===== config.mk =====
export PLATFORM = asap7
export DESIGN_NAME = operand_fetch
export DESIGN_NICKNAME = d
export VERILOG_FILES = /design/src/rtl/riscv_pkg.sv /design/src/rtl/hazard_fwd_unit.sv /design/src/rtl/operand_fetch.sv
export SDC_FILE = /design/constraint.sdc
export NUM_CORES = 1
export LEC_CHECK = 0
export CORE_ASPECT_RATIO = 0.75
export CORE_MARGIN = 2.5
export CORE_UTILIZATION = 25
export CORNER = TC
export CTS_BUF_LIST = BUFx4_ASAP7_75t_R
export CTS_CLUSTER_DIAMETER = 40
export DETAILED_ROUTE_END_ITERATION = 7
export DONT_BUFFER_PORTS = 1
export PLACE_DENSITY = 0.37
export SLEW_MARGIN = 20
export SYNTH_ARGS = -nofsm -noshare
export SYNTH_HDL_FRONTEND = slang
export SYNTH_SLANG_ARGS = --single-unit

===== constraint.sdc =====
# times in ps, capacitances in fF
create_clock -name clk -period 420 [get_ports clk]
set_input_delay 21 -clock clk [delete_from_list [all_inputs] [get_ports clk]]
set_output_delay 21 -clock clk [all_outputs]
set_load 0.5 [all_outputs]

===== src/rtl/riscv_pkg.sv =====
// Shared types for the ID->EX operand stage.
//   XLEN / CTRL_W : data width and opaque decoded-control width
//   reg_idx_t     : architectural register index
//   xword_t       : XLEN-wide data word
//   ctrl_t        : decoded-control bundle carried to EX untouched
//   fwd_sel_e     : operand source chosen by the bypass network
//   idex_t        : payload of the ID/EX pipeline register
//   producer_match: "rs is produced by this in-flight instruction"
package riscv_pkg;

  localparam int XLEN   = 32;
  localparam int CTRL_W = 16;

  typedef logic [4:0]        reg_idx_t;
  typedef logic [XLEN-1:0]   xword_t;
  typedef logic [CTRL_W-1:0] ctrl_t;

  typedef enum logic [2:0] {
    FWD_RF,
    FWD_WB,
    FWD_MEM,
    FWD_EX,
    FWD_ZERO
  } fwd_sel_e;

  typedef struct packed {
    reg_idx_t rd;
    logic     rd_wen;
    logic     is_load;
    xword_t   pc;
    xword_t   imm;
    ctrl_t    ctrl;
    xword_t   op_a;
    xword_t   op_b;
  } idex_t;

  // x0 is hard-wired to zero, so it never has a producer.
  function automatic logic producer_match(input reg_idx_t rs,
                                          input logic     valid,
                                          input logic     wen,
                                          input reg_idx_t rd);
    return (rs != '0) && valid && wen && (rd == rs);
  endfunction

endpackage


===== src/rtl/hazard_fwd_unit.sv =====
// Per-source hazard detection and operand resolution (purely combinational).
// Configuration macro: OPFETCH_FORWARD_EN
//   defined   : bypass EX > MEM > WB > regfile; stall only on load-use
//   undefined : regfile only; stall while any in-flight producer matches
// Ports:
//   rs                         source register index
//   ex_valid/ex_wen/ex_is_load/ex_rd/ex_result      producer held in ID/EX
//   mem_wen/mem_is_load/mem_rd/mem_result           producer in EX/MEM
//   wb_wen/wb_rd/wb_result                          producer on regfile write port
//   rf_data                    regfile read data for rs
//   operand                    resolved operand value
//   stall_req                  this source cannot be resolved this cycle
module hazard_fwd_unit
  import riscv_pkg::*;
(
  input  reg_idx_t rs,
  input  logic     ex_valid,
  input  logic     ex_wen,
  input  logic     ex_is_load,
  input  reg_idx_t ex_rd,
  input  xword_t   ex_result,
  input  logic     mem_wen,
  input  logic     mem_is_load,
  input  reg_idx_t mem_rd,
  input  xword_t   mem_result,
  input  logic     wb_wen,
  input  reg_idx_t wb_rd,
  input  xword_t   wb_result,
  input  xword_t   rf_data,
  output xword_t   operand,
  output logic     stall_req
);

  logic ex_hit;
  logic mem_hit;
  logic wb_hit;

  // MEM and WB stage registers carry no separate valid; a bubble has wen=0.
  assign ex_hit  = producer_match(rs, ex_valid, ex_wen,  ex_rd);
  assign mem_hit = producer_match(rs, 1'b1,     mem_wen, mem_rd);
  assign wb_hit  = producer_match(rs, 1'b1,     wb_wen,  wb_rd);

`ifdef OPFETCH_FORWARD_EN
  fwd_sel_e sel;

  // Youngest producer wins. WB must be bypassed because the regfile write
  // lands on the same edge that captures this operand.
  always_comb begin
    sel = FWD_RF;
    if (rs == '0) begin
      sel = FWD_ZERO;
    end else if (ex_hit) begin
      sel = FWD_EX;
    end else if (mem_hit) begin
      sel = FWD_MEM;
    end else if (wb_hit) begin
      sel = FWD_WB;
    end
  end

  always_comb begin
    operand = rf_data;
    case (sel)
      FWD_ZERO: operand = '0;
      FWD_EX:   operand = ex_result;
      FWD_MEM:  operand = mem_result;
      FWD_WB:   operand = wb_result;
      default:  operand = rf_data;
    endcase
  end

  // Load data is not available from EX or from the EX/MEM result bus, so a
  // matching load in either stage forces a wait (conservatively, even when a
  // younger non-load producer would also match).
  assign stall_req = (ex_hit && ex_is_load) || (mem_hit && mem_is_load);
`else
  assign operand   = (rs == '0) ? '0 : rf_data;
  assign stall_req = ex_hit || mem_hit || wb_hit;

  // Bypass data and load flags have no consumer without the bypass network.
  logic unused_fwd_inputs;
  assign unused_fwd_inputs = ^{ex_result, mem_result, wb_result,
                               ex_is_load, mem_is_load};
`endif

endmodule


===== src/rtl/operand_fetch.sv =====
// ID->EX operand stage: drives regfile read selects, resolves RAW hazards by
// bypass or stall, and holds the ID/EX register behind a valid/ready handshake.
// Configuration macro: OPFETCH_FORWARD_EN (full bypass network when defined;
// regfile-only operands with stall-until-retire when undefined).
// Ports:
//   clk, rst (sync, active-high), flush (kill ID/EX contents)
//   id_*            decoded instruction offered with id_valid / id_ready
//   rf_regA/B_sel   regfile read selects (= id_rs1 / id_rs2)
//   rf_regA/B_i     regfile read data (combinational read)
//   fwd_ex_result   ALU result of the instruction now held in ID/EX
//   fwd_mem_*       EX/MEM producer tags and result
//   fwd_wb_*        MEM/WB producer (regfile write port)
//   ex_valid/ex_ready  ID/EX handshake toward EX
//   ex_op_a/b       resolved operands; ex_rd..ex_ctrl registered pass-through
module operand_fetch
  import riscv_pkg::*;
(
  input  logic     clk,
  input  logic     rst,
  input  logic     flush,
  input  logic     id_valid,
  output logic     id_ready,
  input  reg_idx_t id_rs1,
  input  reg_idx_t id_rs2,
  input  reg_idx_t id_rd,
  input  logic     id_rd_wen,
  input  logic     id_is_load,
  input  xword_t   id_pc,
  input  xword_t   id_imm,
  input  ctrl_t    id_ctrl,
  output reg_idx_t rf_regA_sel,
  output reg_idx_t rf_regB_sel,
  input  xword_t   rf_regA_i,
  input  xword_t   rf_regB_i,
  input  xword_t   fwd_ex_result,
  input  reg_idx_t fwd_mem_rd,
  input  logic     fwd_mem_wen,
  input  logic     fwd_mem_is_load,
  input  xword_t   fwd_mem_result,
  input  reg_idx_t fwd_wb_rd,
  input  logic     fwd_wb_wen,
  input  xword_t   fwd_wb_result,
  output logic     ex_valid,
  input  logic     ex_ready,
  output xword_t   ex_op_a,
  output xword_t   ex_op_b,
  output reg_idx_t ex_rd,
  output logic     ex_rd_wen,
  output logic     ex_is_load,
  output xword_t   ex_pc,
  output xword_t   ex_imm,
  output ctrl_t    ex_ctrl
);

  logic     valid_reg;
  logic     valid_next;
  idex_t    idex_reg;
  idex_t    idex_next;

  reg_idx_t src_rs    [2];
  xword_t   src_rf    [2];
  xword_t   src_op    [2];
  logic     src_stall [2];

  logic     stall;
  logic     accept;

  assign rf_regA_sel = id_rs1;
  assign rf_regB_sel = id_rs2;

  assign src_rs[0] = id_rs1;
  assign src_rs[1] = id_rs2;
  assign src_rf[0] = rf_regA_i;
  assign src_rf[1] = rf_regB_i;

  // One resolver per source operand; both sources are treated as used.
  generate
    for (genvar gi = 0; gi < 2; gi++) begin : g_src
      hazard_fwd_unit u_hazard (
        .rs          (src_rs[gi]),
        .ex_valid    (valid_reg),
        .ex_wen      (idex_reg.rd_wen),
        .ex_is_load  (idex_reg.is_load),
        .ex_rd       (idex_reg.rd),
        .ex_result   (fwd_ex_result),
        .mem_wen     (fwd_mem_wen),
        .mem_is_load (fwd_mem_is_load),
        .mem_rd      (fwd_mem_rd),
        .mem_result  (fwd_mem_result),
        .wb_wen      (fwd_wb_wen),
        .wb_rd       (fwd_wb_rd),
        .wb_result   (fwd_wb_result),
        .rf_data     (src_rf[gi]),
        .operand     (src_op[gi]),
        .stall_req   (src_stall[gi])
      );
    end
  endgenerate

  assign stall    = src_stall[0] || src_stall[1];
  assign id_ready = !rst && !flush && !stall && (!valid_reg || ex_ready);
  assign accept   = id_valid && id_ready;

  // Flush beats everything; an un-replaced slot drains when EX takes it;
  // otherwise the whole register holds (payload is left alone on flush).
  always_comb begin
    valid_next = valid_reg;
    idex_next  = idex_reg;
    if (flush) begin
      valid_next = 1'b0;
    end else if (accept) begin
      valid_next        = 1'b1;
      idex_next.rd      = id_rd;
      idex_next.rd_wen  = id_rd_wen;
      idex_next.is_load = id_is_load;
      idex_next.pc      = id_pc;
      idex_next.imm     = id_imm;
      idex_next.ctrl    = id_ctrl;
      idex_next.op_a    = src_op[0];
      idex_next.op_b    = src_op[1];
    end else if (ex_ready) begin
      valid_next = 1'b0;
    end
  end

  always_ff @(posedge clk) begin
    if (rst) begin
      valid_reg <= 1'b0;
      idex_reg  <= '0;
    end else begin
      valid_reg <= valid_next;
      idex_reg  <= idex_next;
    end
  end

  assign ex_valid   = valid_reg;
  assign ex_op_a    = idex_reg.op_a;
  assign ex_op_b    = idex_reg.op_b;
  assign ex_rd      = idex_reg.rd;
  assign ex_rd_wen  = idex_reg.rd_wen;
  assign ex_is_load = idex_reg.is_load;
  assign ex_pc      = idex_reg.pc;
  assign ex_imm     = idex_reg.imm;
  assign ex_ctrl    = idex_reg.ctrl;

endmodule


==> metrics.md, run 1 <==
| Metric | Value |
|---|---|
| Status | `complete, no violations` |
| Antenna Cells | `0` |
| Max incr delay on CP | `about 64 ps` |
| Setup slack, reg-to-reg | `about 12 ps` |
| Pins Over Slew Limit | `0` |
| Post-Syn Instances | `903` |
| GRT overflow | `0` |
| CTS H-tree lvls | `4` |
| Synth warnings | `1` |
| Worst setup path start | `ex_rd[2]$_SDFFE_PP0P_` |
| CTS tree | `built` |
| Hold/Removal Path Class | `in -> reg` |
| CTS clk-pin slew, worst paths | `about 30 ps` |
| Top cells by count, synth | `INVx1 (160), DFFHQNx1 (152), OR4x1 (89), BUFx2 (88), OA211x2 (87)` |
| CP bufs+invs | `2` |
| Largest cells by area after synthesis | `DFFHQNx1 (38%), OA31x2 (12%), OA211x2 (8.7%)` |
| Crit path cell chain | `BUFx3 -> XOR2x2 -> AND4x1 -> AND4x1 -> OR3x1 -> NOR3x2 -> BUFx6f -> OA211x2` |
| Max-slew headroom | `around 13%` |
| Fill cells | `2300` |
| Vias per inst | `7.00` |
| CP Max Fanout | `between 70 and 80` |
| Post-synth ARST share | `0%` |
| Routed len/inst | `between 2 and 3 µm` |
| Core Area | `458 µm²` |
| IO Port Bufs | `0` |
| Chip Width | `around 30 µm` |
| DR WL M3 | `1820 µm` |
| Number of CTS-inserted buffers | `17` |
| Cell taking the most area after synthesis | `DFFHQNx1` |
| Setup crit end | `ex_imm[14]$_SDFFE_PP0P_` |
| Root Buffer | `BUFx4` |
| Power Density | `slightly above 6000 nW/µm²` |
| P_leak | `~140 nW` |
| CP most frequent cell | `AND4x1` |
| Most frequent cell after synthesis | `INVx1` |
| WP data arrival | `around 480 ps` |
| M2 Wirelength | `around 1500 µm` |
| Final min period | `about 400 ps` |
| CP delay by family, top | `simple AND/OR/NAND/NOR gates` |
| Fraction of layout cells with a size suffix above 1 | `a little over half` |
| Crit end category | `flip-flop` |
| Syn Nets | `1178` |
| Clk sink count | `roughly 150` |
| Iter 0 DRT Violations | `between 150 and 200` |
| Post-cts resize count | `0` |
| Final setup viols | `0` |
| Total wire length | `about 4200 µm` |
| Register area share after synthesis | `around 38%` |
| Internal | `about 0.65 mW` |
| Netlist cell types | `27` |
| Number of global-route vias before repair | `roughly 8300` |
| HPWL Detailed | `roughly 2800 µm` |
| R2r startpoint | `ex_rd[2]$_SDFFE_PP0P_` |
| Max-Cap Viols | `0` |
| Slowest stage cell on the critical path | `DFFHQNx1` |
| Final Wtd Congestion | `approximately 0.53` |
| Period utilization | `between 90 and 100%` |
| M4 routed WL | `slightly above 500 µm` |
| First-pass GRT wire length | `5540 µm` |
| Standard-cell row count | `68` |
| Synth top area share | `37.8%` |
| Drt drc | `0` |
| Levels on crit path | `8` |
| Max frequency | `roughly 2.5 GHz` |
| Drt first pass iters | `3` |
| Post-route cell area | `152 µm²` |
| Initial Utilization | `between 20% and 30%` |
| Syn avg cell area | `around 0.13 µm²` |
| R2R cell count | `8` |
| Synthesized flop and latch total | `between 150 and 200` |
| Die area | `713 µm²` |
| # IOs | `around 440` |
| Worst Path Required | `~500 ps` |
| Largest net degree at the start of global routing | `81` |
| Area post-placement | `roughly 120 µm²` |
| Maximum VDD drop | `approximately 1700 µV` |
| Die H | `roughly 24 µm` |
| Setup TNS | `0 ps` |
| Tightest Pin Transition | `roughly 280 ps` |
| Fin Hold WS | `between 2 and 2.5 ps` |
| GRT Total Usage | `6.53%` |
| Sw frac | `between 20 and 30%` |
| Clk pwr share | `between 20% and 30%` |
| Final hold violation count | `0` |
| Register share of total power | `50.3%` |
| Total vias in the final route | `a little over 10000` |
| Clock latency on the worst-skew pair | `a little over 80 ps` |
| Nets | `~1600` |
| Logic gate share of total power | `roughly 20%` |
| CP Launch Type | `flip-flop` |
| CTS Buffer Depth | `2` |
| Area Overhead vs Synth | `29.4%` |
| Clock Skews | `6.73 ps` |
| Cell Area, Synth | `about 120 µm²` |
| Routed Antenna Nets | `0` |
| Worst flop-to-flop path endpoint | `ex_imm[14]$_SDFFE_PP0P_` |
| Top_reg_cell synth | `DFFHQNx1` |
| Setup Crit Path Kind | `reg -> reg` |
| P_sw | `about 0.28 mW` |
placed cells by master, fill, tap and decap left out, types with 2 or more instances in the layout:
| cell type | n |
|---|---|
| OR5x1 | 2 |
| DFFHQNx1 | 152 |
| XOR2x2 | 10 |
| XNOR2x2 | 17 |
| BUFx2 | 441 |
| INVx3 | 5 |
| INVx4 | 2 |
| INVx2 | 4 |
| AND4x1 | 7 |
| NOR2x1 | 66 |
| OA211x2 | 87 |
| BUFx3 | 19 |
| OR4x1 | 89 |
| AO21x1 | 64 |
| BUFx6f | 10 |
| AND3x1 | 66 |
| AND2x2 | 2 |
| BUFx4 | 17 |
| OA31x2 | 64 |
| INVx1 | 159 |
| INVx5 | 2 |
registers in the layout, summed over array words and instances, names as in the netlist:
register	count
ex_op_b	32
ex_is_load	1
ex_valid	1
ex_rd	5
ex_imm	32
ex_ctrl	16
ex_pc	32
ex_op_a	32
ex_rd_wen	1
repair_timing:
item	4_1_cts	5_1_grt
endpoints found under the setup margin	1	0
hold endpoints to repair	152	151
hold buffers	201	240
setup buffers	3	0
worst min path at each step:
stage,start,end,slack [ps],cells past startpoint
finish,id_imm[16],ex_imm[16]$_SDFFE_PP0P_,2,4
CTS,id_pc[15],ex_pc[15]$_SDFFE_PP0P_,-36,2
floorplan,id_imm[21],ex_imm[21]$_SDFFE_PP0P_,36,3
global route,id_imm[27],ex_imm[27]$_SDFFE_PP0P_,-7,4
detailed placement,id_imm[21],ex_imm[21]$_SDFFE_PP0P_,39,3
global placement,id_imm[21],ex_imm[21]$_SDFFE_PP0P_,38,3
stage by stage:
stage          util, %  instances  worst slack (ps)  power, mW
2_1_floorplan        -        903              80.1      0.599
3_3_place_gp      25.2        960              42.1      0.606
3_5_place_dp      25.2        960              41.9      0.606
4_1_cts           29.2       1195              16.6      0.898
5_1_grt           33.1       1436             -3.75      0.956
6_report          33.1       1436              11.9      0.923
routing by layer:
| metal | part of all wire [%] | vias to the layer above | global-route usage [%] |
|---|---|---|---|
| M1 | - | 3866 | - |
| M2 | 36 | 5287 | 12.6 |
| M3 | 44 | 658 | 11.3 |
| M4 | 12 | 240 | 4.98 |
| M5 | 8.4 | 0 | 3.62 |
| M6 | 0 | 0 | 0 |
| M7 | 0 | - | 0 |
area by class of cell:
cell class              count  area, µm²  share of cell area [%]
clock inverters            15       1.69                    1.11
clock buffers              17       1.74                    1.14
well taps                 136       3.97                    2.61
inverters                 160       7.03                    4.63
multi-input cells         484       57.2                    37.6
repair buffers            472       35.9                    23.7
flip-flops and latches    152       44.3                    29.2
power by group through the flow:
stage	Clock (mW)	Sequential (mW)	Combinational (mW)
6_report	0.273	0.464	0.186
5_1_grt	0.294	0.465	0.197
3_3_place_gp	0	0.483	0.123
2_1_floorplan	0	0.482	0.118
3_5_place_dp	0	0.483	0.123
4_1_cts	0.281	0.464	0.153
tightest hold or removal path: cells and delay by family:
family          cells  cell delay (ps)
buf+inv             2               29
simple gates        1               13
compound gates      1               21
kinds of logic after synthesis:
kind of cell	share of synthesized area (%)
buffers and inverters	13.5
AND/OR/NAND/NOR	19.1
AO/OA/AOI/OAI	25.9
flip-flops	37.8
XOR/XNOR	3.69
(Power assumes the default switching activity.)
==> inputs of run 2 (changes only) <==
--- a/config.mk
+++ b/config.mk
@@ -5,7 +5,6 @@
 export SDC_FILE = /design/constraint.sdc
 export NUM_CORES = 1
 export LEC_CHECK = 0
-export CORE_ASPECT_RATIO = 0.75
 export CORE_MARGIN = 2.5
 export CORE_UTILIZATION = 25
 export CORNER = TC
@@ -17,4 +16,6 @@
 export SLEW_MARGIN = 20
 export SYNTH_ARGS = -nofsm -noshare
 export SYNTH_HDL_FRONTEND = slang
+export SYNTH_HIERARCHICAL = 1
+export SYNTH_MINIMUM_KEEP_SIZE = 0
 export SYNTH_SLANG_ARGS = --single-unit
==> metrics.md, run 2 <==
| Metric | Value |
|---|---|
| Most common cell after layout, fill and taps aside | `BUFx2` |
| Final min period | `423 ps` |
| Max-slew headroom | `33.6%` |
| Clock Skews | `about 5.4 ps` |
| Post-synth ARST share | `0%` |
| # IOs | `438` |
| Cell taking the most area after synthesis | `DFFHQNx1` |
| Worst Path Required | `499 ps` |
| Final Wtd Congestion | `~0.53` |
| M2 Wirelength | `~1400 µm` |
| GRT Total Usage | `6.99%` |
| Setup Crit Path Kind | `reg -> reg` |
| DP Worst Slack | `around 31 ps` |
| Area Overhead vs Synth | `29.5%` |
| Crit end category | `flip-flop` |
| Core Area | `414 µm²` |
| Total wire length | `4030 µm` |
| R2R cell count | `11` |
| Number of CTS-inserted buffers | `17` |
| Max frequency | `approximately 2.4 GHz` |
| Power Density | `~6600 nW/µm²` |
| Die area | `653 µm²` |
| Final setup viols | `12` |
| Setup slack after layout | `-3.13 ps` |
| P_leak | `approximately 130 nW` |
| Cell Area, Synth | `between 100 and 150 µm²` |
| Final hold violation count | `0` |
| Top cells by count, synth | `INVx1 (169), DFFHQNx1 (152), OA211x2 (152), OR4x1 (152), BUFx2 (72)` |
| DR WL M3 | `between 1500 and 2000 µm` |
| Synth top area share | `between 40% and 50%` |
| Period utilization | `101%` |
| Clk sink count | `152` |
| M4 routed WL | `about 600 µm` |
| Standard-cell row count | `75` |
| Netlist cell types | `24` |
| Maximum VDD drop | `1770 µV` |
| Final core occ | `about a third` |
| Pins Over Slew Limit | `0` |
| Initial Utilization | `roughly 25%` |
| CP Launch Type | `flip-flop` |
| Top_reg_cell synth | `DFFHQNx1` |
| Synth warnings | `34` |
| CTS Buffer Depth | `2` |
| CTS tree | `built` |
| Iter 0 DRT Violations | `212` |
| Syn avg cell area | `about 0.13 µm²` |
| Fin Hold WS | `~14 ps` |
| Largest cells by area after synthesis | `DFFHQNx1 (42%), OA211x2 (17%), OR4x1 (15%)` |
| Tightest Pin Transition | `~210 ps` |
| Syn Nets | `approximately 1100` |
| Max-Cap Viols | `0` |
| Most frequent cells in the layout | `BUFx2 (404), INVx1 (164), OA211x2 (152), DFFHQNx1 (152), OR4x1 (151)` |
| WP data arrival | `approximately 500 ps` |
| Largest net degree at the start of global routing | `82` |
| Drt drc | `0` |
| First-pass GRT wire length | `5280 µm` |
| Status | `finished with violations` |
| Vias per inst | `between 7 and 8` |
| GRT overflow | `0` |
| Drt first pass iters | `4` |
| Unrepaired setup endpoints after global routing | `true` |
| Post-Syn Instances | `between 800 and 900` |
| Fraction of layout cells with a size suffix above 1 | `59.5%` |
| HPWL Detailed | `approximately 2700 µm` |
| Clock latency on the worst-skew pair | `around 83 ps` |
| Chip Width | `between 20 and 30 µm` |
| CTS clk-pin slew, worst paths | `between 20 and 30 ps` |
| Die H | `roughly 26 µm` |
| Hold Crit Depth | `7` |
| CTS H-tree lvls | `4` |
| Violated checks | `setup timing` |
| Antenna Cells | `0` |
| IO Port Bufs | `0` |
| Fill cells | `roughly 2000` |
| Nets | `between 1000 and 1500` |
| Routed len/inst | `between 2 and 3 µm` |
| Routed Antenna Nets | `0` |
| CP Max Fanout | `43` |
| Most frequent cell after synthesis | `INVx1` |
| Register area share after synthesis | `about two fifths` |
| Number of global-route vias before repair | `roughly 7700` |
| Total vias in the final route | `9506` |
| Root Buffer | `BUFx4` |
| Synthesized flop and latch total | `about 150` |
| Hold/Removal Path Class | `in -> reg` |
run 2: changes by cell type after synthesis, moves of 10 or more:
| cell | delta |
|---|---|
| AO21x1 | -64 |
| AND2x2 | +64 |
| OR4x1 | +63 |
| OA31x2 | -64 |
| OA211x2 | +65 |
| XOR2x2 | -10 |
| NOR2x1 | -64 |
| AND3x1 | -66 |
| BUFx2 | -16 |
run 2: final cells by class:
| class | instances | area [µm²] | area share [%] |
|---|---|---|---|
| multi-input combinational | 419 | 45.8 | 33.5 |
| tap | 150 | 4.37 | 3.20 |
| clock inverter | 14 | 1.02 | 0.747 |
| clock buffer | 18 | 1.84 | 1.34 |
| inverter | 169 | 7.49 | 5.48 |
| timing repair buffer | 423 | 31.9 | 23.3 |
| sequential | 152 | 44.3 | 32.4 |
run 2: cell families (layout without fill, tap and decap cells):
group	Yosys count	count (layout)	share of synthesized area, %
xor+xnor	16	16	2.46
compound gates	170	170	19.0
flops	152	152	42.0
simple gates	233	233	21.8
buf+inv	266	624	14.7
run 2: worst paths after layout:
check | start | to | slack, ps
hold reg to reg | ex_op_a[26]$_SDFFE_PP0P_ | ex_op_a[26]$_SDFFE_PP0P_ | 77
hold / removal | id_ctrl[0] | ex_ctrl[0]$_SDFFE_PP0P_ | 14
setup reg to reg | ex_rd[2]$_SDFFE_PP0P_ | ex_pc[2]$_SDFFE_PP0P_ | -3
setup / recovery | ex_rd[2]$_SDFFE_PP0P_ | ex_pc[2]$_SDFFE_PP0P_ | -3
run 2: power by group:
group	total (mW)	internal (mW)	switching, mW
Combinational	0.183	0.103	0.0801
Clock	0.257	0.0885	0.169
Sequential	0.466	0.459	0.00661
Total	0.906	0.651	0.256
run 2: per-stage QoR:
step                      instance area (µm²)  std cells  total power, mW  TNS [ps]
after floorplan                           106        837            0.598         0
after global placement                    104        906            0.608         0
after detailed placement                  104        906            0.608         0
after CTS                                 121       1129            0.883         0
after global routing                      137       1345            0.941     -15.2
final                                     137       1345            0.906     -26.3
run 2: repair_timing:
item,in CTS,in global routing
hold buffers,190,214
endpoints found under the hold margin,152,112
gates cloned,1,0
setup buffers,0,2
pin swaps,0,1
setup endpoints to repair,1,35
resized for setup,5,2
run 2: layer usage:
layer  share of wire [%]  GRT usage (%)
M2                    36           13.1
M3                    40           11.2
M6                     0              0
M4                    15           6.19
M5                   8.8           4.68
M7                     0              0
run 2: worst max-delay path: stages (launching register included):
cell and delay, ps:
DFFHQNx1 56, INVx2 20, XNOR2x2 37, AND2x2 19, AND4x1 17, OA21x2 24, OR4x2 59, BUFx6f 32
OR4x1 49, BUFx2 20, OA211x2 33, BUFx2 20
==> inputs of run 3 (changes only) <==
--- a/config.mk
+++ b/config.mk
@@ -5,6 +5,8 @@
 export SDC_FILE = /design/constraint.sdc
 export NUM_CORES = 1
 export LEC_CHECK = 0
+export CELL_PAD_IN_SITES_DETAIL_PLACEMENT = 1
+export CELL_PAD_IN_SITES_GLOBAL_PLACEMENT = 1
 export CORE_MARGIN = 2.5
 export CORE_UTILIZATION = 25
 export CORNER = TC
@@ -12,7 +14,8 @@
 export CTS_CLUSTER_DIAMETER = 40
 export DETAILED_ROUTE_END_ITERATION = 7
 export DONT_BUFFER_PORTS = 1
-export PLACE_DENSITY = 0.37
+export PLACE_DENSITY = 0.46
+export SKIP_LAST_GASP = 1
 export SLEW_MARGIN = 20
 export SYNTH_ARGS = -nofsm -noshare
 export SYNTH_HDL_FRONTEND = slang
==> constraint.sdc (replaced) <==
# times in ps, capacitances in fF
create_clock -name clk -period 510 [get_ports clk]
set_input_delay 25.5 -clock clk [delete_from_list [all_inputs] [get_ports clk]]
set_output_delay 25.5 -clock clk [all_outputs]
set_load 0.5 [all_outputs]
==> metrics.md, run 3 (synthesized netlist as in run 2, its figures left out) <==
| Metric | Value |
|---|---|
| M2 Wirelength | `1410 µm` |
| Hold/Removal Path Class | `in -> reg` |
| Max-Cap Viols | `0` |
| Antenna Cells | `0` |
| Final setup viols | `0` |
| Most common cell after layout, fill and taps aside | `BUFx2` |
| Worst Hold Launch | `rf_regB_i[25]` |
| CTS tree | `built` |
| Final Wtd Congestion | `0.522` |
| CTS clk-pin slew, worst paths | `27 ps` |
| P_sw | `around 0.21 mW` |
| Setup slack, reg-to-reg | `16 ps` |
| Drt first pass iters | `4` |
| Slowest stage cell on the critical path | `OR4x1` |
| Period utilization | `between 90% and 100%` |
| Setup slack after layout | `about 16 ps` |
| Nets | `1442` |
| Pins Over Slew Limit | `0` |
| Max-slew headroom | `between 15 and 20%` |
| Total vias in the final route | `between 9000 and 10000` |
| Tightest Pin Transition | `around 260 ps` |
| CP bufs+invs | `4` |
| Clk pwr share | `between 20% and 30%` |
| Routed Antenna Nets | `0` |
| Fin cells | `between 1000 and 1500` |
| CP Launch Type | `flip-flop` |
| Status | `complete, no violations` |
| Final min period | `slightly below 500 ps` |
| Worst flop-to-flop path endpoint | `ex_pc[24]$_SDFFE_PP0P_` |
| WP data arrival | `roughly 570 ps` |
| CP Max Fanout | `between 70 and 80` |
| Crit path cell chain | `INVx1 -> XNOR2x2 -> AND2x2 -> AND4x1 -> OA21x2 -> OR4x1 -> BUFx6f -> OR4x1 -> BUFx2 -> OA211x2 -> BUFx2` |
| CP delay by family, top | `simple AND/OR/NAND/NOR gates` |
| Logic gate share of total power | `~20%` |
| Unrepaired setup endpoints after global routing | `false` |
| Max incr delay on CP | `61 ps` |
| Number of CTS-inserted buffers | `17` |
| Clk sink count | `152` |
| Placed instance count | `about 900` |
| Max frequency | `between 2 and 2.5 GHz` |
| Vias per inst | `about 7` |
| GRT Total Usage | `between 7 and 8%` |
| Largest net degree at the start of global routing | `between 150 and 200` |
| Die area | `about 650 µm²` |
| Area Overhead vs Synth | `29.1%` |
| Power Density | `roughly 5500 nW/µm²` |
| Maximum VDD drop | `1410 µV` |
| Setup TNS | `0 ps` |
| Hold Buf Count CTS | `about 190` |
| Drt drc | `0` |
| Setup Crit Path Kind | `reg -> reg` |
| Chip Width | `25.6 µm` |
| WHS Endpoint | `ex_op_b[25]$_SDFFE_PP0P_` |
| CTS H-tree lvls | `4` |
| Number of global-route vias before repair | `~8000` |
| Sw frac | `between 20% and 30%` |
| Post-CTS Repair Setup Buffers | `0` |
| Worst Path Required | `around 600 ps` |
| Most frequent cells in the layout | `BUFx2 (395), INVx1 (167), OR4x1 (152), OA211x2 (152), DFFHQNx1 (152)` |
| DR WL M3 | `roughly 1700 µm` |
| Hold Crit Depth | `4` |
| DP Worst Slack | `115 ps` |
| First-pass GRT wire length | `roughly 5400 µm` |
| Total power | `~0.75 mW` |
| IO Port Bufs | `0` |
| Core Area | `414 µm²` |
| Initial Utilization | `25.5%` |
| Clock Skews | `roughly 5.6 ps` |
| Iter 0 DRT Violations | `around 220` |
| R2r startpoint | `ex_rd[4]$_SDFFE_PP0P_` |
| Fraction of layout cells with a size suffix above 1 | `roughly three fifths` |
| Total wire length | `approximately 4100 µm` |
| P_leak | `about 130 nW` |
| Fill cells | `roughly 2500` |
| Die H | `25.6 µm` |
| Standard-cell row count | `75` |
| GRT overflow | `0` |
| Final hold violation count | `0` |
| R2R cell count | `11` |
| Root Buffer | `BUFx4` |
| Crit end category | `flip-flop` |
| Clock latency on the worst-skew pair | `83 ps` |
| CTS Buffer Depth | `2` |
| Register share of total power | `roughly half` |
| # IOs | `roughly 440` |
| HPWL Detailed | `roughly 2600 µm` |
| Routed len/inst | `3.10 µm` |
| Post-cts resize count | `0` |
| M4 routed WL | `approximately 650 µm` |
| Internal | `0.534 mW` |
[run 3: cell count changes in the layout (fill, tap and decap cells not counted), moves of 2 or more]
cell     before  now
BUFx2       404  395
INVx5         0    2
INVx4         4    2
BUFx16f       0    2
INVx2        10    7
BUFx24        0    2
INVx1       164  167
BUFx6f        9    4
BUFx3         7    3
BUFx4        19   17
[run 3: worst max path at each step]
stage	from	endpoint	slack (ps)	cells after the start
4_1_cts	ex_rd[4]$_SDFFE_PP0P_	id_ready	71	8
3_5_place_dp	ex_rd[4]$_SDFFE_PP0P_	ex_pc[5]$_SDFFE_PP0P_	115	9
2_1_floorplan	ex_rd[4]$_SDFFE_PP0P_	ex_rd[3]$_SDFFE_PP0P_	164	11
6_report	ex_rd[4]$_SDFFE_PP0P_	ex_pc[24]$_SDFFE_PP0P_	16	11
5_1_grt	ex_rd[4]$_SDFFE_PP0P_	ex_ctrl[3]$_SDFFE_PP0P_	15	11
3_3_place_gp	ex_rd[4]$_SDFFE_PP0P_	ex_pc[12]$_SDFFE_PP0P_	116	9
[run 3: power by group through the flow]
stage               registers (mW)  clock network [mW]  logic (mW)
finish                       0.383               0.213       0.152
CTS                          0.383               0.221       0.123
global route                 0.384               0.232       0.160
global placement             0.398                   0       0.102
floorplan                    0.398                   0      0.0944
detailed placement           0.399                   0       0.102
[run 3: metrics by stage]
step	hold WS (ps)	cell area [µm²]	util, %
after floorplan	35.3	106	-
after global placement	37.8	103	24.9
after detailed placement	37.7	103	24.9
after CTS	-41.5	120	28.9
after global routing	-0.0573	136	32.9
final	11.4	136	32.9
[run 3: layout make-up]
type | count | area (µm²) | area share [%]
multi-input cells | 419 | 45.7 | 33.6
flip-flops and latches | 152 | 44.3 | 32.5
repair buffers | 408 | 31.6 | 23.2
inverters | 169 | 7.45 | 5.47
well taps | 150 | 4.37 | 3.21
clock buffers | 17 | 1.74 | 1.27
clock inverters | 15 | 1.12 | 0.824
[run 3: metal layers]
layer,vias to the layer above,GRT usage (%),share of wire (%)
M1,3579,-,-
M6,0,0,0
M2,5073,13.4,34
M5,0,5.01,9.7
M3,634,10.8,40
M7,-,0,0
M4,225,6.50,16
[run 3: worst min-delay path: stages]
cell,delay (ps)
BUFx2,14
AND2x2,18
OR4x1,13
OA211x2,22
